===== src/rtl/mem_access_if.sv =====
// Bus bundle between the MEM stage/board side and the data-access controller.
interface mem_access_if #(
  parameter int ADDR_W = 14,
  parameter int LED_W  = 16
);
  logic              req_mread;
  logic              req_mwrite;
  logic              req_ioread;
  logic              req_iowrite;
  logic [1:0]        req_type;
  logic [31:0]       req_addr;
  logic [31:0]       req_wdata;
  logic              stall;
  logic [31:0]       rdata;
  logic              rdata_valid;
  logic [ADDR_W-1:0] ram_addr;
  logic              ram_we;
  logic [31:0]       ram_wdata;
  logic [31:0]       ram_rdata;
  logic [LED_W-1:0]  sw_in;
  logic [LED_W-1:0]  led_out;
  logic              err_misaligned;

  // Pipeline, RAM and board pins seen from outside the controller
  modport master (
    output req_mread, req_mwrite, req_ioread, req_iowrite,
    output req_type, req_addr, req_wdata, ram_rdata, sw_in,
    input  stall, rdata, rdata_valid, ram_addr, ram_we, ram_wdata,
    input  led_out, err_misaligned
  );

  // The controller itself
  modport slave (
    input  req_mread, req_mwrite, req_ioread, req_iowrite,
    input  req_type, req_addr, req_wdata, ram_rdata, sw_in,
    output stall, rdata, rdata_valid, ram_addr, ram_we, ram_wdata,
    output led_out, err_misaligned
  );
endinterface


===== src/rtl/mem_access_ctrl.sv =====
// MEM-stage data access sequencer: RAM loads/stores (SB as read-modify-write),
// switch synchronizer, LED register and pipeline stall generation.
module mem_access_ctrl #(
  parameter int ADDR_W = 14,
  parameter int LED_W  = 16
) (
  input logic         clk,
  input logic         rst,
  mem_access_if.slave bus
);

  typedef enum logic [1:0] {IDLE, LOAD_WAIT, RMW} state_t;

  state_t            state;
  logic [ADDR_W-1:0] lat_addr;
  logic [1:0]        lat_lane;
  logic [1:0]        lat_type;
  logic [31:0]       lat_wdata;
  logic [31:0]       rdata_hold;
  logic [LED_W-1:0]  sw_meta;
  logic [LED_W-1:0]  sw_sync;
  logic [LED_W-1:0]  led_q;

  logic              do_iowrite;
  logic              do_ioread;
  logic              do_mwrite;
  logic              do_mread;
  logic              aligned;
  logic              start_load;
  logic              start_rmw;
  logic [ADDR_W-1:0] idle_addr;
  logic [7:0]        ram_byte;
  logic [31:0]       rd_next;
  logic              rd_valid;
  logic              stall_c;
  logic              we_c;
  logic [31:0]       wdata_c;
  logic [ADDR_W-1:0] addr_c;
  logic              err_c;
  logic              unused_addr_bits;

  assign unused_addr_bits = &{1'b0, bus.req_addr[31:ADDR_W+2]};

  // Fixed-priority pick of the single request serviced this cycle
  always_comb begin
    do_iowrite = bus.req_iowrite;
    do_ioread  = !bus.req_iowrite && bus.req_ioread;
    do_mwrite  = !bus.req_iowrite && !bus.req_ioread && bus.req_mwrite;
    do_mread   = !bus.req_iowrite && !bus.req_ioread && !bus.req_mwrite && bus.req_mread;
    aligned    = (bus.req_addr[1:0] == 2'b00);
    idle_addr  = bus.req_addr[ADDR_W+1:2];
    start_load = (state == IDLE) && do_mread &&
                 ((bus.req_type == 2'b01) || (bus.req_type == 2'b10) || aligned);
    start_rmw  = (state == IDLE) && do_mwrite && (bus.req_type == 2'b01);
    ram_byte   = bus.ram_rdata[{lat_lane, 3'b000} +: 8];
  end

  // Per-state output decode; everything is forced quiet while reset is held
  always_comb begin
    rd_next  = 32'h0;
    rd_valid = 1'b0;
    stall_c  = 1'b0;
    we_c     = 1'b0;
    wdata_c  = 32'h0;
    addr_c   = idle_addr;
    err_c    = 1'b0;
    case (state)
      IDLE: begin
        if (do_ioread) begin
          rd_next  = {{(32-LED_W){1'b0}}, sw_sync};
          rd_valid = 1'b1;
        end else if (do_mwrite) begin
          if (bus.req_type == 2'b01) begin
            stall_c = 1'b1;
          end else if (aligned) begin
            we_c    = 1'b1;
            wdata_c = bus.req_wdata;
          end else begin
            err_c = 1'b1;
          end
        end else if (do_mread) begin
          if (start_load) begin
            stall_c = 1'b1;
          end else begin
            err_c    = 1'b1;
            rd_valid = 1'b1;
          end
        end
      end
      LOAD_WAIT: begin
        addr_c   = lat_addr;
        rd_valid = 1'b1;
        case (lat_type)
          2'b01:   rd_next = {{24{ram_byte[7]}}, ram_byte};
          2'b10:   rd_next = {24'h0, ram_byte};
          default: rd_next = bus.ram_rdata;
        endcase
      end
      RMW: begin
        addr_c  = lat_addr;
        we_c    = 1'b1;
        wdata_c = bus.ram_rdata;
        wdata_c[{lat_lane, 3'b000} +: 8] = lat_wdata[7:0];
      end
      default: begin
        addr_c = idle_addr;
      end
    endcase
    if (rst) begin
      rd_valid = 1'b0;
      stall_c  = 1'b0;
      we_c     = 1'b0;
      wdata_c  = 32'h0;
      err_c    = 1'b0;
    end
  end

  assign bus.stall          = stall_c;
  assign bus.rdata_valid    = rd_valid;
  assign bus.rdata          = rd_valid ? rd_next : rdata_hold;
  assign bus.ram_we         = we_c;
  assign bus.ram_wdata      = wdata_c;
  assign bus.ram_addr       = addr_c;
  assign bus.err_misaligned = err_c;
  assign bus.led_out        = led_q;

  // Access FSM: latch the request when a multi-cycle access starts
  always_ff @(posedge clk or posedge rst) begin
    if (rst) begin
      state     <= IDLE;
      lat_addr  <= '0;
      lat_lane  <= 2'b00;
      lat_type  <= 2'b00;
      lat_wdata <= 32'h0;
    end else begin
      case (state)
        IDLE: begin
          if (start_load || start_rmw) begin
            state     <= start_load ? LOAD_WAIT : RMW;
            lat_addr  <= idle_addr;
            lat_lane  <= bus.req_addr[1:0];
            lat_type  <= bus.req_type;
            lat_wdata <= bus.req_wdata;
          end
        end
        default: state <= IDLE;
      endcase
    end
  end

  // Switch synchronizer, LED register and last-delivered load value
  always_ff @(posedge clk or posedge rst) begin
    if (rst) begin
      sw_meta    <= '0;
      sw_sync    <= '0;
      led_q      <= '0;
      rdata_hold <= 32'h0;
    end else begin
      sw_meta <= bus.sw_in;
      sw_sync <= sw_meta;
      if (state == IDLE && do_iowrite)
        led_q <= bus.req_wdata[LED_W-1:0];
      if (rd_valid)
        rdata_hold <= rd_next;
    end
  end

endmodule


===== src/flat_wrapper.sv =====
// flat-port wrapper written by rule: the top's interface ports become plain ports
module mem_access_ctrl_flat 
#(
  parameter int ADDR_W = 14,
  parameter int LED_W  = 16
)
  (clk, rst, bus_req_mread, bus_req_mwrite, bus_req_ioread, bus_req_iowrite, bus_req_type, bus_req_addr, bus_req_wdata, bus_ram_rdata, bus_sw_in, bus_stall, bus_rdata, bus_rdata_valid, bus_ram_addr, bus_ram_we, bus_ram_wdata, bus_led_out, bus_err_misaligned);
  mem_access_if #(.ADDR_W(ADDR_W), .LED_W(LED_W)) bus_i ();
  input logic clk;
  input logic rst;
  input wire logic [$bits(bus_i.req_mread)-1:0] bus_req_mread;
  input wire logic [$bits(bus_i.req_mwrite)-1:0] bus_req_mwrite;
  input wire logic [$bits(bus_i.req_ioread)-1:0] bus_req_ioread;
  input wire logic [$bits(bus_i.req_iowrite)-1:0] bus_req_iowrite;
  input wire logic [$bits(bus_i.req_type)-1:0] bus_req_type;
  input wire logic [$bits(bus_i.req_addr)-1:0] bus_req_addr;
  input wire logic [$bits(bus_i.req_wdata)-1:0] bus_req_wdata;
  input wire logic [$bits(bus_i.ram_rdata)-1:0] bus_ram_rdata;
  input wire logic [$bits(bus_i.sw_in)-1:0] bus_sw_in;
  output wire logic [$bits(bus_i.stall)-1:0] bus_stall;
  output wire logic [$bits(bus_i.rdata)-1:0] bus_rdata;
  output wire logic [$bits(bus_i.rdata_valid)-1:0] bus_rdata_valid;
  output wire logic [$bits(bus_i.ram_addr)-1:0] bus_ram_addr;
  output wire logic [$bits(bus_i.ram_we)-1:0] bus_ram_we;
  output wire logic [$bits(bus_i.ram_wdata)-1:0] bus_ram_wdata;
  output wire logic [$bits(bus_i.led_out)-1:0] bus_led_out;
  output wire logic [$bits(bus_i.err_misaligned)-1:0] bus_err_misaligned;
  assign bus_i.req_mread = bus_req_mread;
  assign bus_i.req_mwrite = bus_req_mwrite;
  assign bus_i.req_ioread = bus_req_ioread;
  assign bus_i.req_iowrite = bus_req_iowrite;
  assign bus_i.req_type = bus_req_type;
  assign bus_i.req_addr = bus_req_addr;
  assign bus_i.req_wdata = bus_req_wdata;
  assign bus_i.ram_rdata = bus_ram_rdata;
  assign bus_i.sw_in = bus_sw_in;
  assign bus_stall = bus_i.stall;
  assign bus_rdata = bus_i.rdata;
  assign bus_rdata_valid = bus_i.rdata_valid;
  assign bus_ram_addr = bus_i.ram_addr;
  assign bus_ram_we = bus_i.ram_we;
  assign bus_ram_wdata = bus_i.ram_wdata;
  assign bus_led_out = bus_i.led_out;
  assign bus_err_misaligned = bus_i.err_misaligned;
  mem_access_ctrl #(.ADDR_W(ADDR_W), .LED_W(LED_W)) u_core (.clk(clk), .rst(rst), .bus(bus_i));
endmodule

===== config.mk =====
export PLATFORM = ihp-sg13g2
export DESIGN_NAME = mem_access_ctrl_flat
export DESIGN_NICKNAME = d
export VERILOG_FILES = /design/src/rtl/mem_access_if.sv /design/src/rtl/mem_access_ctrl.sv /design/src/flat_wrapper.sv
export SDC_FILE = /design/constraint.sdc
export NUM_CORES = 1
export LEC_CHECK = 0
export BUFFER_PORTS_ARGS = -buffer_cell sg13g2_buf_2
export CAP_MARGIN = 20
export CORE_MARGIN = 22
export CORE_UTILIZATION = 55
export CTS_CLUSTER_SIZE = 6
export DETAILED_ROUTE_END_ITERATION = 12
export PLACE_DENSITY_LB_ADDON = 0.05
export SYNTH_ARGS = -nofsm -noshare
export SYNTH_HDL_FRONTEND = slang
export SYNTH_SLANG_ARGS = --single-unit

===== constraint.sdc =====
create_clock -name clk -period 8.6 [get_ports clk]
set_clock_uncertainty 0.1 [all_clocks]
set_input_delay 1.72 -clock clk [delete_from_list [all_inputs] [get_ports clk]]
set_output_delay 1.72 -clock clk [all_outputs]
set_load 0.01 [all_outputs]

==> out/qor.csv, run 1 <==
metric;value;unit
min_period;5.30;ns
status;finished, violations left;
r2r-start;u_core.state[0];
fin_tns_setup;0;ns
r2r_slack;6.75;ns
required;6.78;ns
ant_nets;0;
drt_wl_total;24600;µm
relSlewSlack;81.1;%
synthCells;532;
overflow;0;
drv_cap;0;
grt_pass1_wl;36000;µm
instances_no_fill;771;
drive_above_1_share;28.9;%
drv_fanout;1;
synth-main-ff-cell;dfrbpq_1;
drt_first_iter_violations;220;
yosys_warnings;1;
reg2reg_depth;8;
power_density;107;nW/µm²
cp.arrival;3.48;ns
cts_root_buffer;buf_4;
final_cell_mix;buf_2 (201), dfrbpq_1 (108), mux2_1 (89), buf_1 (63), a21oi_1 (57);
worst_pin_slew;0.474;ns
wl_per_cell;32.0;µm
drcViolationCount;0;
clk_latency;0.34;ns
area_growth;22.1;%
rows;35;
port_buffers;201;
grtUsageTotal;10.2;%
slew_violations;0;
core;17800;µm²
setup_viol_count_final;0;
multi_input_area;4210;µm²
vdd_ir_drop_max;1.33;mV
r2r_end;u_core.rdata_hold[20];
hold_viol;0;
cts_hold_buf;0;
hold_end;u_core.sw_sync[2];
cts.clk_slew.worst_paths;0.04;ns
ys_ff_latch;108;
numCtsBuffers;17;
dr.pass1.iters;4;
synth_cell_types;28;
utilization;68.6;%
rsz0062_at_grt;false;
dieArea;32000;µm²
io_pins;218;
layout.nets;889;
setup_slack;3.30;ns
dp_hpwl;20400;µm
period_share;61.6;%
cts_max_path_buffers;2;
syn_area_per_cell;18.8;µm²
n_antenna_cell;0;
dieWidth;179;µm
n_fill_cell;849;
finalPower;1.31;mW
die_h;179;µm
final_common_cell;buf_2;
cp_max_fo;8;
min_path_cells;0;
fmax;0.189;GHz
regArea;5290;µm²
htreeDepth;4;
hold_class;reg -> reg;
ys_seq_area_share;52.8;%
viasPerCell;6.18;
path_class;in -> out;
cts.sinks;108;
grt_max_degree;17;
place.gp.congestion;0.576;
cts_resized;0;
cts_tree;built;
tapCellCount;0;
vias;4763;
leakage;433;nW
synth_nets;652;
hold_path_startpoint;u_core.sw_meta[2];
crit_path_start_kind;primary input;
antenna_found_initial;0;
placed_cells;750;
crit_path_end_kind;primary output;
first_global_vias;4952;
dp_slack;3.29;ns
initial_core_util;56.1;%
cts_setup_buffers;0;
violations;max-fanout violations;
synth_area;10000;µm²
[cell usage after synthesis, types with 7 or more instances]
cell,number,area (µm²)
a21oi_1,57,517
a221oi_1,8,116
a22oi_1,34,369
buf_1,20,145
buf_2,17,154
dfrbpq_1,108,5290
inv_1,7,38.1
mux2_1,89,1610
nand2_1,12,87.1
nand2b_1,32,290
nor2_1,56,406
nor2b_1,13,118
o21ai_1,45,408
or2_1,10,90.7
[cell type report]
type / count / share of cell area [%]
multi-input cells: 371 / 34.4
clock buffers: 17 / 3.20
repair buffers: 264 / 18.6
inverters: 7 / 0.311
flip-flops and latches: 108 / 43.2
clock inverters: 4 / 0.178
[worst max path at each step]
stage / cells after the start / endpoint / start
floorplan: 7 / bus_rdata[21] / bus_req_addr[0]
global placement: 11 / bus_rdata[29] / bus_req_addr[0]
detailed placement: 11 / bus_rdata[26] / bus_req_addr[0]
CTS: 11 / bus_rdata[20] / bus_req_addr[0]
global route: 11 / bus_rdata[22] / bus_req_type[1]
finish: 11 / bus_rdata[20] / bus_req_type[1]
[flip-flops by register name (all words and copies together), names as in the netlist]
| name | cells |
|---|---|
| u_core.lat_lane | 2 |
| u_core.lat_wdata | 8 |
| u_core.rdata_hold | 32 |
| u_core.lat_addr | 14 |
| u_core.bus.led_out | 16 |
| u_core.sw_meta | 16 |
| u_core.state | 2 |
| u_core.lat_type | 2 |
| u_core.sw_sync | 16 |
[kinds of logic (layout without fill, tap and decap cells)]
| kind of cell | Yosys count | after routing | synth area share [%] |
|---|---|---|---|
| DFF | 108 | 108 | 52.8 |
| buffers and inverters | 53 | 292 | 5.13 |
| muxes | 90 | 90 | 16.5 |
| and+or+nand+nor | 134 | 134 | 11.0 |
| AOI/OAI and AO/OA | 145 | 145 | 14.2 |
| xor gates and xnor gates | 2 | 2 | 0.290 |
[power by group]
group | internal (mW) | switching, mW | total [mW]
Combinational | 0.122 | 0.132 | 0.255
Sequential | 0.760 | 0.0287 | 0.789
Clock | 0.142 | 0.122 | 0.264
[critical path, stage by stage]
cell and delay [ns]:
buf_2 0.07, nand2b_1 0.10, nand3_1 0.15, a221oi_1 0.44, buf_1 0.22, buf_1 0.16
buf_1 0.16, buf_1 0.17, nand2b_1 0.10, o21ai_1 0.07, buf_2 0.11
[stage by stage]
step | hold WS (ns) | cell area, µm²
CTS | 0.0928 | 12200
detailed placement | 0.0842 | 11800
floorplan | 0.0836 | 10000
global route | 0.0946 | 12200
global placement | 0.0842 | 11800
finish | 0.0925 | 12200
[layer usage]
metal | wire length [µm] | global-route usage, % | vias to the layer above
Metal1 | - | - | 2438
Metal2 | 12700 | 25.6 | 2205
Metal3 | 11300 | 16.3 | 120
Metal4 | 589 | 0 | 0
Metal5 | 0 | 0 | -
Power figures use the tool's default switching activity.
==> run 2: changes to the inputs <==
Settings changed: CORE_UTILIZATION 55 to 51.
Clock period 8.6 ns to 5.4 ns, I/O delays scaled along.
==> run 2 against run 1 <==
The flow still finishes with violations (max-fanout violations). Register-to-register slack worse by 3.0 ns. Via count down 0.40%. Combinational power up 60%. First-iteration DRC count up 40%. Worst hold slack worse by 0.0026 ns. Sequential share of layout area down 1.3 points. Wire length up 2.5%. Sequential power up 60%. Final cell count up 0.13%. Critical path depth down 3. Highest routed layer is now Metal5.
==> out/qor.csv, run 2 (synthesis results as in run 1) <==
metric;value;unit
status;finished, violations left;
violations;max-fanout violations;
initial_core_util;52.7;%
hold_class;reg -> reg;
grt_most_used_layer;Metal2;
viasPerCell;6.15;
largest_reg_flops;32;
grt_max_degree;17;
min_period;3.83;ns
n_fill_cell;943;
cp.arrival;2.65;ns
rsz0062_at_grt;false;
finalPower;2.34;mW
cts_resized;0;
cts_tree;built;
final_cell_mix;buf_2 (201), dfrbpq_1 (108), mux2_1 (89), buf_1 (64), a21oi_1 (57);
path_class;in -> out;
leakage;489;nW
layout.nets;890;
place.gp.congestion;0.598;
drt_first_iter_violations;309;
cts_setup_buffers;0;
drcViolationCount;0;
ant_nets;0;
cts.sinks;108;
metal4_usage;0.227;%
dp_slack;1.52;ns
cts_max_path_buffers;2;
worst_pin_slew;0.578;ns
grt_pass1_wl;36700;µm
cp_max_fo;8;
rows;36;
drive_above_1_share;28.9;%
n_antenna_cell;0;
numCtsBuffers;17;
clk_latency;0.30;ns
setup_viol_count_final;0;
htreeDepth;4;
port_buffers;201;
area_growth;25.8;%
dr.pass1.iters;4;
top_register;u_core.rdata_hold;
first_global_vias;4952;
fmax;0.261;GHz
drv_fanout;1;
relSlewSlack;77.0;%
drt_wl_total;25200;µm
antenna_found_initial;0;
final_common_cell;buf_2;
grt.metal3_usage;15.7;%
cts_hold_buf;0;
required;4.22;ns
io_pins;218;
cts_root_buffer;buf_8;
tapCellCount;0;
wl_per_cell;32.7;µm
vias;4744;
core;19000;µm²
period_share;70.9;%
power_density;185;nW/µm²
slew_violations;0;
vdd_ir_drop_max;1.81;mV
crit_path_end_kind;primary output;
dieArea;33900;µm²
overflow;0;
hold_viol;0;
dieWidth;184;µm
grtUsageTotal;9.82;%
setup_slack;1.57;ns
die_h;184;µm
use_metal2;24.3;%
drv_cap;0;
fin_tns_setup;0;ns
fin_hold_ws;0.0900;ns
dp_hpwl;20800;µm
crit_path_start_kind;primary input;
cts.clk_slew.worst_paths;0.03;ns
==> run 2: cell count changes in the layout (fill, tap and decap cells not counted), sizes merged <==
cell | before | now
buf | 281 | 282
==> run 2: layout make-up <==
cell class,instances,area [µm²],area share (%)
Sequential cell,108,5290,42.0
Timing Repair Buffer,265,2290,18.2
Clock buffer,17,749,5.95
Multi-Input combinational cell,371,4210,33.4
Inverter,7,38.1,0.302
Clock inverter,4,21.8,0.173
==> run 2: through the flow <==
| stage | utilization [%] | cells | instance area (µm²) |
|---|---|---|---|
| finish | 66.3 | 772 | 12600 |
| global placement | 62.2 | 751 | 11800 |
| global route | 66.3 | 772 | 12600 |
| CTS | 66.3 | 772 | 12600 |
| floorplan | - | 532 | 10000 |
| detailed placement | 62.2 | 751 | 11800 |
==> run 2: final timing paths <==
check	cells past startpoint	endpoint	from	slack [ns]
worst min register to register	0	u_core.sw_sync[10]	u_core.sw_meta[10]	0.09
worst max-delay path	8	bus_rdata[21]	bus_req_iowrite	1.57
worst max register to register	5	u_core.rdata_hold[21]	u_core.state[0]	3.74
max in group asynchronous	7	u_core.sw_meta[7]	rst	3.06
min in group asynchronous	4	u_core.lat_type[1]	rst	1.37
worst min-delay path	0	u_core.sw_sync[10]	u_core.sw_meta[10]	0.09
==> run 2: power by group <==
group	switching, mW	internal (mW)
logic	0.212	0.196
registers	0.0453	1.21
clock network	0.226	0.446
==> run 2: metal layers <==
| layer | wire length (µm) | up-vias |
|---|---|---|
| Metal1 | - | 2437 |
| Metal2 | 12900 | 2196 |
| Metal3 | 11500 | 107 |
| Metal4 | 783 | 4 |
| Metal5 | 56 | - |
==> run 2: worst max-delay path: stages <==
cell      delay, ns
buf_2          0.07
nor2_1         0.14
nand2_1        0.12
a221oi_1       0.50
nand2_2        0.25
buf_1          0.20
o21ai_1        0.16
buf_2          0.13
==> run 3: changes to the inputs <==
Clock period 5.4 ns to 3.6 ns, I/O delays scaled along.
==> run 3 against run 2 <==
Clock-buffer cell count unchanged. Combinational power up 50%. Wire length down 0.17%. Highest routed layer is now Metal4. Worst hold slack better by 0.0012 ns. Non-clock buffer count up 4. First-iteration DRC count down 6.1%. Via count up 1.2%. The run still ends with max-fanout violations unresolved. Sequential cell count unchanged. Die area unchanged. Critical path depth up 2. Core utilization up 0.16 points. Clock power up 50%. Largest power group unchanged.
==> out/qor.csv, run 3 (synthesis results as in run 1) <==
metric;value;unit
place.gp.congestion;0.596;
initial_core_util;52.7;%
required;2.78;ns
vdd_ir_drop_max;5.14;mV
vias;4800;
grt_pass1_wl;36400;µm
cts.sinks;108;
power_density;278;nW/µm²
cts_tree;built;
hold_class;reg -> reg;
dr.pass1.iters;4;
dieWidth;184;µm
use_metal2;23.7;%
path_class;in -> out;
min_period;3.03;ns
status;finished, violations left;
violations;max-fanout violations;
cpMostUsedCell;buf_1;
cts_max_path_buffers;2;
rows;36;
dp_slack;0.576;ns
cp_max_fo;8;
cts_setup_buffers;0;
setup_slack;0.573;ns
slew_violations;0;
cts_root_buffer;buf_8;
wl_per_cell;32.5;µm
viasPerCell;6.19;
crit_chain;buf_2, nor2_1, nand2_1, a221oi_1, buf_1, buf_1, buf_1, nor2_1, a21oi_1, buf_2;
instances_no_fill;776;
hold_viol;0;
largest_reg_flops;32;
cts_hold_buf;0;
cp.arrival;2.21;ns
core;19000;µm²
die_h;184;µm
final_cell_mix;buf_2 (202), dfrbpq_1 (108), mux2_1 (89), buf_1 (67), a21oi_1 (57);
drt_first_iter_violations;290;
crit_path_end_kind;primary output;
rsz0062_at_grt;false;
overflow;0;
fin_tns_setup;0;ns
crit_path_top_delay_cell;a221oi_1;
antenna_found_initial;0;
final_common_cell;buf_2;
drv_cap;0;
grt.metal3_usage;15.9;%
dieArea;33900;µm²
drcViolationCount;0;
crit_path_start_kind;primary input;
relSlewSlack;81.4;%
setup_viol_count_final;0;
drive_above_1_share;28.9;%
htreeDepth;4;
period_share;84.1;%
numCtsBuffers;17;
layout.nets;894;
fmax;0.330;GHz
worst_pin_slew;0.467;ns
max_stage_delay;0.32;ns
cts.clk_slew.worst_paths;0.03;ns
cts_resized;0;
ant_nets;0;
first_global_vias;4909;
io_pins;218;
utilization;66.5;%
metal4_usage;0.280;%
leakage;485;nW
grt_max_degree;17;
placed_cells;755;
grtUsageTotal;9.74;%
drv_fanout;1;
area_growth;26.1;%
drt_wl_total;25200;µm
tapCellCount;0;
clk_latency;0.30;ns
top_register;u_core.rdata_hold;
n_antenna_cell;0;
dp_hpwl;20600;µm
grt_most_used_layer;Metal2;
port_buffers;201;
## run 3: cell count changes in the layout (fill, tap and decap cells not counted), sizes merged
cell,change
buf,+4
## run 3: worst paths after layout
| check | from | endpoint | slack, ns | cells past startpoint |
|---|---|---|---|---|
| worst max-delay path | bus_req_iowrite | bus_rdata[9] | 0.57 | 10 |
| worst min-delay path | u_core.sw_meta[2] | u_core.sw_sync[2] | 0.09 | 0 |
| worst max register to register | u_core.state[0] | u_core.rdata_hold[9] | 2.02 | 7 |
| worst min register to register | u_core.sw_meta[2] | u_core.sw_sync[2] | 0.09 | 0 |
| max in group asynchronous | rst | u_core.lat_addr[3] | 1.75 | 6 |
| min in group asynchronous | rst | u_core.lat_wdata[2] | 0.95 | 3 |
## run 3: worst max-delay path, delay by kind of cell
family                 cells  cell delay (ns)
buffers and inverters      5             0.76
AOI/OAI and AO/OA          2             0.41
and+or+nand+nor            3             0.32
## run 3: through the flow
stage,area (µm²),hold WS (ns),total power [mW]
finish,12600,0.0912,3.51
global route,12600,0.0933,3.63
CTS,12600,0.0906,3.53
detailed placement,11900,0.0842,2.51
global placement,11900,0.0840,2.49
floorplan,10000,0.0836,2.29
## run 3: per-layer routing
metal	up-vias	wire (µm)
Metal1	2444	-
Metal4	0	656
Metal5	-	0
Metal2	2245	12900
Metal3	111	11600
## run 3: power breakdown
part	switching [mW]	internal, mW
Combinational	0.318	0.294
Clock	0.341	0.668
Sequential	0.0689	1.82
## run 3: area by class of cell
cell class / count / area (µm²)
Sequential cell: 108 / 5290
Fill cell: 940 / 6370
Clock buffer: 17 / 749
Inverter: 7 / 38.1
Clock inverter: 4 / 21.8
Multi-Input combinational cell: 371 / 4210
Timing Repair Buffer: 269 / 2320
